`config.mk`:
```
export PLATFORM = asap7
export DESIGN_NAME = result_collector_flat
export DESIGN_NICKNAME = d
export VERILOG_FILES = /design/src/rtl/result_collector_if.sv /design/src/rtl/result_collector.sv /design/src/flat_wrapper.sv
export SDC_FILE = /design/constraint.sdc
export NUM_CORES = 1
export LEC_CHECK = 0
export ABC_CLOCK_PERIOD_IN_PS = 370
export BUFFER_PORTS_ARGS = -buffer_cell BUFx2_ASAP7_75t_R
export CAP_MARGIN = 25
export CORE_ASPECT_RATIO = 1.75
export CORE_UTILIZATION = 60
export CORNER = TC
export DETAILED_ROUTE_END_ITERATION = 8
export PLACE_DENSITY = 0.9
export SLEW_MARGIN = 10
export SYNTH_ARGS = -nofsm -noshare
export SYNTH_HDL_FRONTEND = slang
export SYNTH_SLANG_ARGS = --single-unit
```
`constraint.sdc`:
```
# times in ps, capacitances in fF
create_clock -name clk -period 370 [get_ports clk]
set_input_delay 18.5 -clock clk [delete_from_list [all_inputs] [get_ports clk]]
set_output_delay 18.5 -clock clk [all_outputs]
set_load 3 [all_outputs]
```
`src/rtl/result_collector_if.sv`:
```
// rtl/result_collector_if.sv - result capture inputs and drain stream between processor, collector and consumer
//
// Signals:
//   res_data / res_flags / res_ready : processor result, flags and data_ready level
//   out_data / out_valid / out_ready : drain stream carrying {flags, data} words
// Modports:
//   master : processor/consumer side (drives results and out_ready)
//   slave  : collector side (drives out_data/out_valid)
interface result_collector_if #(
  parameter int DATA_W = 16,
  parameter int FLAG_W = 4
);
  logic [DATA_W-1:0]        res_data;
  logic [FLAG_W-1:0]        res_flags;
  logic                     res_ready;
  logic [FLAG_W+DATA_W-1:0] out_data;
  logic                     out_valid;
  logic                     out_ready;

  modport master (
    output res_data, res_flags, res_ready, out_ready,
    input  out_data, out_valid
  );

  modport slave (
    input  res_data, res_flags, res_ready, out_ready,
    output out_data, out_valid
  );
endinterface

```
`src/rtl/result_collector.sv`:
```
// rtl/result_collector.sv - captures processor results on data_ready rising edge into a FWFT FIFO with statistics
//
// Ports:
//   clk, rst_n    : clock and synchronous active-low reset
//   bus (slave)   : res_* capture inputs, out_* drain stream
//   fifo_count    : entries held, 0..DEPTH
//   full          : fifo_count == DEPTH
//   drop_sticky   : a result was lost to a full FIFO since last clear/reset
//   clear_stats   : zero counters and drop_sticky (FIFO untouched)
//   result_cnt / ovf_cnt / zero_cnt / drop_cnt : saturating statistics
module result_collector #(
  parameter int DEPTH  = 8,
  parameter int DATA_W = 16,
  parameter int FLAG_W = 4,
  parameter int CNT_W  = 16
) (
  input  logic                   clk,
  input  logic                   rst_n,
  result_collector_if.slave      bus,
  output logic [$clog2(DEPTH):0] fifo_count,
  output logic                   full,
  output logic                   drop_sticky,
  input  logic                   clear_stats,
  output logic [CNT_W-1:0]       result_cnt,
  output logic [CNT_W-1:0]       ovf_cnt,
  output logic [CNT_W-1:0]       zero_cnt,
  output logic [CNT_W-1:0]       drop_cnt
);

  localparam int PTR_W = $clog2(DEPTH);
  localparam int ENT_W = FLAG_W + DATA_W;

  logic [ENT_W-1:0] mem_q [DEPTH];
  logic [PTR_W-1:0] wr_ptr_q, wr_ptr_d;
  logic [PTR_W-1:0] rd_ptr_q, rd_ptr_d;
  logic [PTR_W:0]   count_q, count_d;
  logic             res_ready_q;
  logic             sticky_q, sticky_d;
  logic [CNT_W-1:0] result_cnt_q, result_cnt_d;
  logic [CNT_W-1:0] ovf_cnt_q, ovf_cnt_d;
  logic [CNT_W-1:0] zero_cnt_q, zero_cnt_d;
  logic [CNT_W-1:0] drop_cnt_q, drop_cnt_d;

  logic cap, pop, wr_en, drop;

  // Clear takes effect before the event of the same cycle is counted.
  function automatic logic [CNT_W-1:0] sat_inc(input logic [CNT_W-1:0] v,
                                              input logic clr, input logic ev);
    logic [CNT_W-1:0] base;
    base = clr ? '0 : v;
    if (ev && (base != '1)) base = base + CNT_W'(1);
    return base;
  endfunction

  // data_ready is a level held through COMPLETE; only its rising edge is a result.
  assign cap   = bus.res_ready & ~res_ready_q;
  assign pop   = bus.out_valid & bus.out_ready;
  assign full  = (count_q == (PTR_W+1)'(DEPTH));
  // A full FIFO still accepts a capture when the head leaves in the same cycle.
  assign wr_en = cap & (~full | pop);
  assign drop  = cap & full & ~pop;

  assign bus.out_valid = (count_q != '0);
  assign bus.out_data  = bus.out_valid ? mem_q[rd_ptr_q] : '0;
  assign fifo_count    = count_q;
  assign drop_sticky   = sticky_q;
  assign result_cnt    = result_cnt_q;
  assign ovf_cnt       = ovf_cnt_q;
  assign zero_cnt      = zero_cnt_q;
  assign drop_cnt      = drop_cnt_q;

  always_comb begin
    wr_ptr_d = wr_ptr_q;
    rd_ptr_d = rd_ptr_q;
    count_d  = count_q;
    if (wr_en) wr_ptr_d = wr_ptr_q + PTR_W'(1);
    if (pop)   rd_ptr_d = rd_ptr_q + PTR_W'(1);
    case ({wr_en, pop})
      2'b10:   count_d = count_q + (PTR_W+1)'(1);
      2'b01:   count_d = count_q - (PTR_W+1)'(1);
      default: count_d = count_q;
    endcase

    sticky_d     = (clear_stats ? 1'b0 : sticky_q) | drop;
    result_cnt_d = sat_inc(result_cnt_q, clear_stats, wr_en);
    ovf_cnt_d    = sat_inc(ovf_cnt_q, clear_stats, wr_en & bus.res_flags[3]);
    zero_cnt_d   = sat_inc(zero_cnt_q, clear_stats, wr_en & bus.res_flags[2]);
    drop_cnt_d   = sat_inc(drop_cnt_q, clear_stats, drop);
  end

  always_ff @(posedge clk) begin
    if (!rst_n) begin
      wr_ptr_q     <= '0;
      rd_ptr_q     <= '0;
      count_q      <= '0;
      // Treat data_ready as already high so a result pending at release is ignored.
      res_ready_q  <= 1'b1;
      sticky_q     <= 1'b0;
      result_cnt_q <= '0;
      ovf_cnt_q    <= '0;
      zero_cnt_q   <= '0;
      drop_cnt_q   <= '0;
    end else begin
      wr_ptr_q     <= wr_ptr_d;
      rd_ptr_q     <= rd_ptr_d;
      count_q      <= count_d;
      res_ready_q  <= bus.res_ready;
      sticky_q     <= sticky_d;
      result_cnt_q <= result_cnt_d;
      ovf_cnt_q    <= ovf_cnt_d;
      zero_cnt_q   <= zero_cnt_d;
      drop_cnt_q   <= drop_cnt_d;
    end
  end

  // Storage needs no reset: out_data is masked to zero whenever the FIFO is empty.
  always_ff @(posedge clk) begin
    if (rst_n && wr_en) mem_q[wr_ptr_q] <= {bus.res_flags, bus.res_data};
  end

endmodule

```
`src/flat_wrapper.sv`:
```
// flat-port wrapper written by rule: the top's interface ports become plain ports
module result_collector_flat 
#(
  parameter int DEPTH  = 8,
  parameter int DATA_W = 16,
  parameter int FLAG_W = 4,
  parameter int CNT_W  = 16
)
  (clk, rst_n, fifo_count, full, drop_sticky, clear_stats, result_cnt, ovf_cnt, zero_cnt, drop_cnt, bus_res_data, bus_res_flags, bus_res_ready, bus_out_ready, bus_out_data, bus_out_valid);
  result_collector_if #(.DATA_W(DATA_W), .FLAG_W(FLAG_W)) bus_i ();
  input  logic clk;
  input  logic rst_n;
  output logic [$clog2(DEPTH):0] fifo_count;
  output logic full;
  output logic drop_sticky;
  input  logic clear_stats;
  output logic [CNT_W-1:0] result_cnt;
  output logic [CNT_W-1:0] ovf_cnt;
  output logic [CNT_W-1:0] zero_cnt;
  output logic [CNT_W-1:0] drop_cnt;
  input wire logic [$bits(bus_i.res_data)-1:0] bus_res_data;
  input wire logic [$bits(bus_i.res_flags)-1:0] bus_res_flags;
  input wire logic [$bits(bus_i.res_ready)-1:0] bus_res_ready;
  input wire logic [$bits(bus_i.out_ready)-1:0] bus_out_ready;
  output wire logic [$bits(bus_i.out_data)-1:0] bus_out_data;
  output wire logic [$bits(bus_i.out_valid)-1:0] bus_out_valid;
  assign bus_i.res_data = bus_res_data;
  assign bus_i.res_flags = bus_res_flags;
  assign bus_i.res_ready = bus_res_ready;
  assign bus_i.out_ready = bus_out_ready;
  assign bus_out_data = bus_i.out_data;
  assign bus_out_valid = bus_i.out_valid;
  result_collector #(.DEPTH(DEPTH), .DATA_W(DATA_W), .FLAG_W(FLAG_W), .CNT_W(CNT_W)) u_core (.clk(clk), .rst_n(rst_n), .bus(bus_i), .fifo_count(fifo_count), .full(full), .drop_sticky(drop_sticky), .clear_stats(clear_stats), .result_cnt(result_cnt), .ovf_cnt(ovf_cnt), .zero_cnt(zero_cnt), .drop_cnt(drop_cnt));
endmodule
```
; After elaboration in Yosys (flattened, before gate mapping)
; Memory sizes are Yosys's and may differ from the RTL's. A register that Yosys moved wholly into a read port is not among the register bits.
; Index checks and enable logic that the tools add are counted.
[op_classes]
reduce_logical = 7
bitwise = 12
n_mux = 15
addsub = 8
eq_ne = 7
[op_table]
columns = op, n
row1 = $mux W16, 8
row2 = $add A16 B1 Y16 const B, 4
row3 = $ne A16 B16 Y1 const B, 4
row4 = $mux W20, 1
row5 = $pmux W4 S2, 1
row6 = $and A1 B1 Y1, 7
row7 = $add A3 B1 Y3 const B, 2
row8 = $mux W3, 2
row9 = $logic_and A1 B1 Y1, 5
row10 = $add A4 B1 Y4 const B, 1
row11 = $eq A4 B4 Y1 const B, 1
row12 = $reduce_bool A4 Y1, 1
row13 = $sub A4 B1 Y4 const B, 1
row14 = $mux W1, 3
row15 = $not A1 Y1, 3
row16 = $eq A2 B1 Y1 const B, 1
row17 = $eq A2 B2 Y1 const B, 1
row18 = $or A1 B1 Y1, 2
row19 = $reduce_bool A2 Y1, 1
[totals]
mem_count = 1
out_inout_bits = 91
reg_bits = 76
ramBits = 160
[mem_list]
columns = name, depth, word_bits, read_ports, rd_clocked_by_memory_dff, write_ports, line_no
row1 = u_core.mem_q, 8, 20, 1, 1, 1, result_collector.sv:33  ; logic [ENT_W-1:0] mem_q [DEPTH];

; Depth between registers and ports, before layout
; Gate-level depths: netlist of the first run.
[logic_depth]
word_depth = 7
ltp_mapped = 9
mapped_depth_nobuf = 7

; Worst setup path after synthesis of the first run
; Ideal clock, no wire load.
[synth_path]
kind = reg2reg
startpoint = register u_core.result_cnt_q[0] (netlist: u_core.result_cnt[0])
endpoint = register u_core.result_cnt_q[11] (netlist: u_core.result_cnt[11])
stages_incl_launch_ff = 8
setup_ps = 21.5
arrival_ps = 317.7
period_less_slack_ps = 339.2
n_path_buf = 2
required_ps = 348.5
slack_ps = 30.8
path_cell_list = DFFHQNx1 > OR5x1 > OR5x1 > BUFx3 > OR5x1 > BUFx6f > OR3x1 > AOI21x1
[synth_via]
elab_chain_cells = 4
[synth_lines]
columns = element, line_no
row1 = from (decl), result_collector.sv:39  ; logic [CNT_W-1:0] result_cnt_q, result_cnt_d;
row2 = from (signal assigned), result_collector.sv:109  ; result_cnt_q <= result_cnt_d;
row3 = $mux W16 *, result_collector.sv:50  ; base = clr ? '0 : v;
row4 = branches (longest 2 deep; another with $add A16 B1 Y16), -
row5 = $mux W16 *, result_collector.sv:51  ; if (ev && (base != '1)) base = base + CNT_W'(1);
; Mark *: on every way between the ends.
; A chain may end at the register's enable or synchronous reset.

==> flow_summary.toml, run 1 <==
[floorplan]
start_util = 0.609
core_area_sq_um = 281
ios = 116
dieArea_sq_um = 359
num_rows = 82
die_w_um = 14.8
die_h_um = 24.3

[routing]
dr.pass1.iters = 4
wl_m3_um = 2110
ant_nets = 0
vias_per_cell = 7.44
wl_m4_um = 406
drt-initial-drc-count = 358
drt_drc_violations_left = 0
routed_wl_um = 3750
num_vias = 12600
routedWlPerCell_um = 2.21
wirelength_m2_um = 1140

[power]
totalPowerFinal_mw = 2.04
powerDensity_nw_per_um2 = 10600
ir_worst_vdd_mv = 4.52
p_leak_nw = 191

[layout]
insertedDiodeCount = 0
layout-drive-gt1-share = 0.313
fin_area_sq_um = 193
finalNetCount = 1552
layout_commonest_cell = "DFFHQNx1"
syn_to_final_growth_pct = 12.7
final_cell_mix = "237 x DFFHQNx1, 170 x BUFx2, 163 x INVx1, 163 x AO21x1, 161 x NOR2x1"
fin_cells = 1695

[global_route]
track_usage = 0.120
grt_overflow_total = 0
grt_max_degree = 60
grt_first_pass_wirelength_um = 5660
grt_pass1_vias = 11700

[sta]
hold_slack_ps = 1.46
slew-limit-headroom = 0.510
setup_violations = 0
fin_crit_sh = 0.990
timing.fmax_mhz = 2730
hold_viol = 0
worstMarginPinSlew_ps = 157
rsz0062_at_grt = "true"
layout_min_cycle_time_ps = 366
skew_ps = 7.43
slew_viol_final = 0
setup_tns_ps = 0

[place]
io_buffers = 115
dpl.cell_count = 1602
dpl_cell_area_sq_um = 181
routabilityCongestion = 0.575
place_hpwl_um = 2350

[clocking]
clkSinkCount = 239
cts.clk_slew.worst_paths_ps = 21
htree_num_levels = 1
clk_latency_ps = 82
cts_tree = "done"
root_buffer = "BUFx8"
cts_inserted_buffers = 13
clock_path_buffers = 3

[worst_setup_path]
endpoint_kind = "output port"
critical-path-slowest-cell = "DFFHQNx2"
cp_max_fo = 14
critPathKind = "reg -> out"
crit_arrival_ps = 348
critPathLaunchType = "flop"
max_stage_delay_ps = 69
crit_chain = "BUFx6f -> BUFx4 -> OA211x2 -> OR3x1 -> AND3x1 -> BUFx2"
cp.required_ps = 352

[min_path]
hold_path.class = "in -> reg"

[yosys]
yosysWarningCount = 1
synth.ff_latch_count = 239
ys_types = 30
postSynth.asyncResetShare = 0
syn_inst = 1387
syn_nets = 1413
synth_area_per_cell_sq_um = 0.123
synth-main-ff-cell = "DFFHQNx1"
seq_area_frac_synth = 0.407
syn-cell-area_sq_um = 171

[run_status]
status = "finished, final reports clean"

[flow_run]
cap_violations = 0
==> synthesized netlist by cell type, types with 5 or more instances <==
| cell type | count | area share |
|---|---|---|
| OA21x2 | 60 | 0.036 |
| XNOR2x2 | 18 | 0.017 |
| BUFx2 | 96 | 0.041 |
| AND2x2 | 26 | 0.013 |
| OA211x2 | 103 | 0.070 |
| OR2x2 | 21 | 0.011 |
| OR5x1 | 23 | 0.016 |
| OR4x1 | 16 | 0.0095 |
| NOR2x1 | 161 | 0.082 |
| AOI21x1 | 19 | 0.013 |
| AND4x1 | 22 | 0.013 |
| NOR3x1 | 7 | 0.0066 |
| AND3x1 | 19 | 0.0097 |
| INVx1 | 166 | 0.042 |
| NAND2x1 | 117 | 0.060 |
| AND5x1 | 5 | 0.0034 |
| OR3x1 | 63 | 0.032 |
| OAI21x1 | 24 | 0.016 |
| DFFHQNx1 | 239 | 0.41 |
| AO21x1 | 163 | 0.083 |
==> path summary, 6_finish.rpt <==
check,startpoint,end,slack (ps),depth (start not counted)
worst max-delay path,flop,bus_out_data[19],4,6
worst min-delay path,bus_res_data[4],u_core.mem_q[6][4],1,4
worst max register to register,u_core.result_cnt[3],u_core.result_cnt[13],16,5
worst min register to register,u_core.drop_cnt[15],u_core.drop_cnt[15],63,1
==> registers in the layout (all words and copies together), names as in the netlist, named ones only <==
name and count:
u_core.rd_ptr_q 3, u_core.zero_cnt 16, u_core.drop_cnt 16, u_core.result_cnt 16, u_core.mem_q 160, u_core.wr_ptr_q 3
u_core.ovf_cnt 16, u_core.drop_sticky 1, u_core.fifo_count 4, u_core.res_ready_q 1
==> layer usage <==
| metal | global-route usage | part of all wire | up-vias |
|---|---|---|---|
| M5 | 0.0195 | 0.023 | 0 |
| M4 | 0.0265 | 0.11 | 90 |
| M3 | 0.292 | 0.56 | 812 |
| M1 | - | - | 4921 |
| M6 | 0 | 0 | 0 |
| M7 | 0 | 0 | - |
| M2 | 0.236 | 0.30 | 6795 |
==> final cells by class <==
class | instances | area [sq um]
Clock buffer | 16 | 4.04
Clock inverter | 4 | 0.452
Fill cell | 1325 | 88.2
Inverter | 166 | 7.35
Multi-Input combinational cell | 884 | 86.9
Sequential cell | 239 | 69.7
Tap cell | 164 | 4.78
Timing Repair Buffer | 221 | 19.5
Timing Repair inverter | 1 | 0.0583
==> worst max-delay path, delay by kind of cell (launching register included) <==
kind                   cells  cell delay (ps)
AOI/OAI and AO/OA          1               43
buffers and inverters      3              100
DFF                        1               69
and+or+nand+nor            2               48
==> kinds of logic after synthesis <==
group / after synthesis / share of synthesized area
xor+xnor: 21 / 0.0197
fa+ha+maj: 1 / 0.00119
compound gates: 379 / 0.228
simple gates: 483 / 0.259
flops: 239 / 0.407
buf+inv: 264 / 0.0847
==> metrics by stage <==
stage | util | worst slack (ps)
6_report | 0.686 | 3.57
5_1_grt | 0.686 | -2.86
4_1_cts | 0.676 | -0.427
3_5_place_dp | 0.643 | 23.1
3_3_place_gp | 0.643 | 26.9
2_1_floorplan | - | 30.8
==> power by group <==
| part | switching, mW | leakage (nW) | internal [mW] |
|---|---|---|---|
| Clock | 0.263 | 6.76 | 0.234 |
| Combinational | 0.348 | 132 | 0.326 |
| Sequential | 0.0315 | 52.0 | 0.841 |
| Total | 0.643 | 191 | 1.40 |
==> what timing repair did <==
item | in CTS | in global routing
gates cloned | 1 | 10
resized for setup | 20 | 26
hold buffers | 55 | 3
setup buffers | 0 | 4
setup endpoints to repair | 20 | 15
hold endpoints to repair | 172 | 5
(Power assumes the default switching activity.)
==> run 2: changes to the inputs <==
RECOVER_POWER = 25   (was not set)
SKIP_LAST_GASP = 1   (was not set)
==> run 2 against run 1 <==
Largest cell class unchanged. Highest routed layer is now M6. Power fell by 0.60%. Worst setup slack gained 0.57 ps. Core utilization is 0.16 points lower. Register-to-register slack about the same.
==> flow_summary.toml, run 2 (synthesis results as in run 1) <==
[power]
totalPowerFinal_mw = 2.03
powerDensity_nw_per_um2 = 10600
p_leak_nw = 190
ir_worst_vdd_mv = 4.55

[global_route]
grt_first_pass_wirelength_um = 5660
grt_overflow_total = 0
track_usage = 0.120
grt_max_degree = 60
grt_pass1_vias = 11700

[routing]
drt_drc_violations_left = 0
wirelength_m2_um = 1140
wl_m3_um = 2080
ant_nets = 0
dr.pass1.iters = 4
drt-initial-drc-count = 359
routedWlPerCell_um = 2.19
num_vias = 12500
vias_per_cell = 7.41
routed_wl_um = 3720
wl_m4_um = 408

[sta]
layout_min_cycle_time_ps = 366
worstMarginPinSlew_ps = 154
hold_viol = 0
skew_ps = 7.48
timing.fmax_mhz = 2730
slew-limit-headroom = 0.520
setup_violations = 0
rsz0062_at_grt = "true"
hold_slack_ps = 1.18
setup_tns_ps = 0
fin_crit_sh = 0.989
slew_viol_final = 0

[worst_setup_path]
crit_arrival_ps = 347
crit_chain = "BUFx4f -> BUFx4f -> OA211x2 -> OR3x1 -> OA211x2 -> BUFx2"
endpoint_kind = "output port"
cp.required_ps = 352
path_buf_inv = 3
cp_max_fo = 16
critical-path-slowest-cell = "DFFHQNx3"
path_delay_family = "buffers and inverters"
critPathKind = "reg -> out"
max_stage_delay_ps = 74
critPathLaunchType = "flop"

[layout]
largest_register_ffs = 160
final_cell_mix = "237 x DFFHQNx1, 178 x BUFx2, 163 x INVx1, 163 x AO21x1, 161 x NOR2x1"
layout_commonest_cell = "DFFHQNx1"
layout-drive-gt1-share = 0.312
regMostFlops = "u_core.mem_q"
fin_area_sq_um = 192
syn_to_final_growth_pct = 12.4
finalNetCount = 1550
insertedDiodeCount = 0

[flow_run]
cap_violations = 0

[place]
dpl_cell_area_sq_um = 181
place_hpwl_um = 2350
io_buffers = 115
routabilityCongestion = 0.575

[floorplan]
start_util = 0.609
die_h_um = 24.3
dieArea_sq_um = 359
num_rows = 82
ios = 116
core_area_sq_um = 281
die_w_um = 14.8

[clocking]
clkSinkCount = 239
cts_inserted_buffers = 13
root_buffer = "BUFx8"
cts.clk_slew.worst_paths_ps = 22
cts_tree = "done"
clock_path_buffers = 3
clk_latency_ps = 81
htree_num_levels = 1

[run_status]
status = "finished, final reports clean"

[min_path]
hold_path.class = "in -> reg"
run 2: power breakdown:
| group | switching (mW) | internal, mW | leakage (nW) |
|---|---|---|---|
| clock | 0.262 | 0.234 | 6.76 |
| combinational | 0.346 | 0.316 | 131 |
| sequential | 0.0313 | 0.840 | 52.0 |
run 2: timing repair:
item                                    4_1_cts  5_1_grt
hold buffers                                 55        3
gates resized for setup                      15       25
hold endpoints to repair                    172        5
gates cloned                                  1        9
endpoints found under the setup margin       20       17
setup buffers                                 0        3
run 2: metal layers:
metal | vias up | track usage | part of all wire
M1 | 4917 | - | -
M2 | 6716 | 0.236 | 0.31
M3 | 808 | 0.292 | 0.56
M4 | 102 | 0.0259 | 0.11
M5 | 2 | 0.0195 | 0.026
M6 | 0 | 0 | 0.00027
M7 | - | 0 | 0
run 2: path summary, 6_finish.rpt:
check / startpoint / endpoint / slack, ps / depth (start not counted)
max: flop / bus_out_data[10] / 4 / 6
min: bus_res_data[4] / u_core.mem_q[6][4] / 1 / 4
min reg2reg: u_core.drop_cnt[15] / u_core.drop_cnt[15] / 62 / 1
max reg2reg: u_core.result_cnt[3] / u_core.result_cnt[13] / 17 / 5
run 2: worst reg2reg max path, delay by kind of cell (launching register included):
family	cells	stage delay (ps)
simple gates	3	208
flops	1	62
compound gates	2	79
run 2: layout make-up:
class	instances	area (sq um)
timing repair inverter	1	0.0583
inverter	166	7.35
tap	164	4.78
fill	1347	88.6
multi-input combinational	884	86.9
clock inverter	4	0.452
clock buffer	16	4.04
timing repair buffer	219	19.0
sequential	239	69.7
run 2: metrics by stage:
step / utilization / instances / setup WS [ps]
floorplan: - / 1387 / 30.8
global placement: 0.643 / 1602 / 26.9
detailed placement: 0.643 / 1602 / 23.1
CTS: 0.676 / 1678 / -2.24
global route: 0.685 / 1693 / -3.32
finish: 0.685 / 1693 / 4.14
==> run 3: changes to the inputs <==
BUFFER_PORTS_ARGS = not set   (was -buffer_cell BUFx2_ASAP7_75t_R)
CORE_UTILIZATION = 63   (was 60)
DONT_BUFFER_PORTS = 1   (was not set)
PLACE_DENSITY = 0.89   (was 0.9)
==> run 3 against run 2 <==
Combinational power fell by 13%. Count of clock-buffer cells in the layout increased by 3. Worst setup slack better by 2.6 ps. Critical path type is now reg -> reg.
==> flow_summary.toml, run 3 (synthesis results as in run 1) <==
[worst_setup_path]
critPathLaunchType = "flop"
cp.required_ps = 433
crit_arrival_ps = 426
endpoint_kind = "flop"
cp_max_fo = 40
critPathKind = "reg -> reg"

[clocking]
clkSinkCount = 239
clk_latency_ps = 81
cts.clk_slew.worst_paths_ps = 19
cts_tree = "done"
cts_inserted_buffers = 13
root_buffer = "BUFx8"
clock_path_buffers = 3
htree_num_levels = 1

[routing]
num_vias = 12300
routed_wl_um = 3700
routedWlPerCell_um = 2.30
drt-initial-drc-count = 285
drt_drc_violations_left = 0
wl_m4_um = 425
ant_nets = 0
vias_per_cell = 7.63
wirelength_m2_um = 1080
wl_m3_um = 2070
dr.pass1.iters = 4

[floorplan]
core_area_sq_um = 268
ios = 116
die_h_um = 23.8
die_w_um = 14.5
dieArea_sq_um = 344
num_rows = 80
start_util = 0.638

[global_route]
grt_pass1_vias = 11400
grt_first_pass_wirelength_um = 5570
track_usage = 0.124
grt_max_degree = 110
grt_overflow_total = 0

[power]
ir_worst_vdd_mv = 4.33
power.switching_uw = 609
p_sw_frac = 0.308
p_leak_nw = 176
powerDensity_nw_per_um2 = 10700
combPwrFrac = 0.293
clkPwrFrac = 0.264
internal_power_mw = 1.37
seqPwrFrac = 0.444

[layout]
final_cell_mix = "237 x DFFHQNx1, 163 x INVx1, 163 x AO21x1"
layout-drive-gt1-share = 0.273
layout_commonest_cell = "DFFHQNx1"
syn_to_final_growth_pct = 8.33
largest_register_ffs = 160
insertedDiodeCount = 0
regMostFlops = "u_core.mem_q"
nFillCells = 1230
finalNetCount = 1470

[sta]
setup_violations = 0
timing.fmax_mhz = 2750
fin_crit_sh = 0.982
setup_tns_ps = 0
slew_viol_final = 0
skew_ps = 8.71
layout_min_cycle_time_ps = 363
slew-limit-headroom = 0.275
fin_ws_ps = 6.77
hold_viol = 0
worstMarginPinSlew_ps = 232
rsz0062_at_grt = "false"
hold_slack_ps = 2.53

[place]
place_hpwl_um = 2300
pre_cts_ws_ps = 24.3
routabilityCongestion = 0.571
io_buffers = 0

[flow_run]
cap_violations = 0

[min_path]
hold_path.class = "in -> reg"

[run_status]
status = "finished, final reports clean"
==> run 3: cell types whose count changed in the layout (fill, tap and decap cells not counted), moves of 2 or more <==
| cell | previous run | this run |
|---|---|---|
| BUFx2 | 178 | 115 |
| BUFx12f | 5 | 0 |
| BUFx3 | 16 | 12 |
| BUFx6f | 13 | 9 |
| BUFx10 | 1 | 4 |
| BUFx4f | 4 | 2 |
| BUFx8 | 5 | 3 |
| INVx6 | 2 | 0 |
==> run 3: timing repair <==
| action | CTS | global route |
|---|---|---|
| setup buffers | 0 | 2 |
| hold buffers | 107 | 1 |
| resized for setup | 4 | 5 |
| endpoints found under the hold margin | 234 | 1 |
| setup endpoints to repair | 17 | 9 |
| pin swaps | 0 | 12 |
| cloned | 0 | 2 |
==> run 3: path summary, 6_finish.rpt <==
check	start	to	slack, ps	depth (start not counted)
hold reg to reg	u_core.drop_cnt[15]	u_core.drop_cnt[15]	63	1
hold / removal	bus_res_flags[2]	u_core.mem_q[1][18]	3	4
setup / recovery	u_core.fifo_count[2]	u_core.mem_q[7][9]	7	6
setup reg to reg	u_core.fifo_count[2]	u_core.mem_q[7][9]	7	6
==> run 3: worst max-delay path, stage by stage (launching register included) <==
cell and delay, ps:
DFFHQNx1 76, AND3x1 43, AO21x1 49, OR5x1 56
BUFx6f 28, NAND2x1 29, OA21x2 26
==> run 3: per-layer routing <==
layer,up-vias,part of all wire,track usage
M1,4756,-,-
M2,6522,0.29,0.225
M3,889,0.56,0.302
M4,97,0.12,0.0358
M5,4,0.032,0.0310
M6,0,0,0
M7,-,0,0
==> run 3: per-stage QoR <==
step,utilization,std cells,total power [mW],instance area [sq um]
2_1_floorplan,-,1387,1.36,171
3_3_place_gp,0.640,1477,1.40,172
3_5_place_dp,0.640,1477,1.41,172
4_1_cts,0.687,1603,1.94,184
5_1_grt,0.691,1608,2.02,185
6_report,0.691,1608,1.98,185
==> run 3: power groups by stage <==
stage,registers (mW),clock network (mW),logic [mW]
2_1_floorplan,0.896,0,0.468
3_3_place_gp,0.903,0,0.499
6_report,0.878,0.522,0.579
4_1_cts,0.879,0.523,0.540
3_5_place_dp,0.904,0,0.504
5_1_grt,0.878,0.540,0.599
==> run 3: cell type report <==
cell class / count / area, sq um / area share
multi-input combinational: 884 / 86.9 / 0.469
sequential: 239 / 69.7 / 0.376
timing repair buffer: 140 / 11.9 / 0.0644
inverter: 166 / 7.30 / 0.0394
clock buffer: 19 / 4.78 / 0.0258
tap: 160 / 4.67 / 0.0252
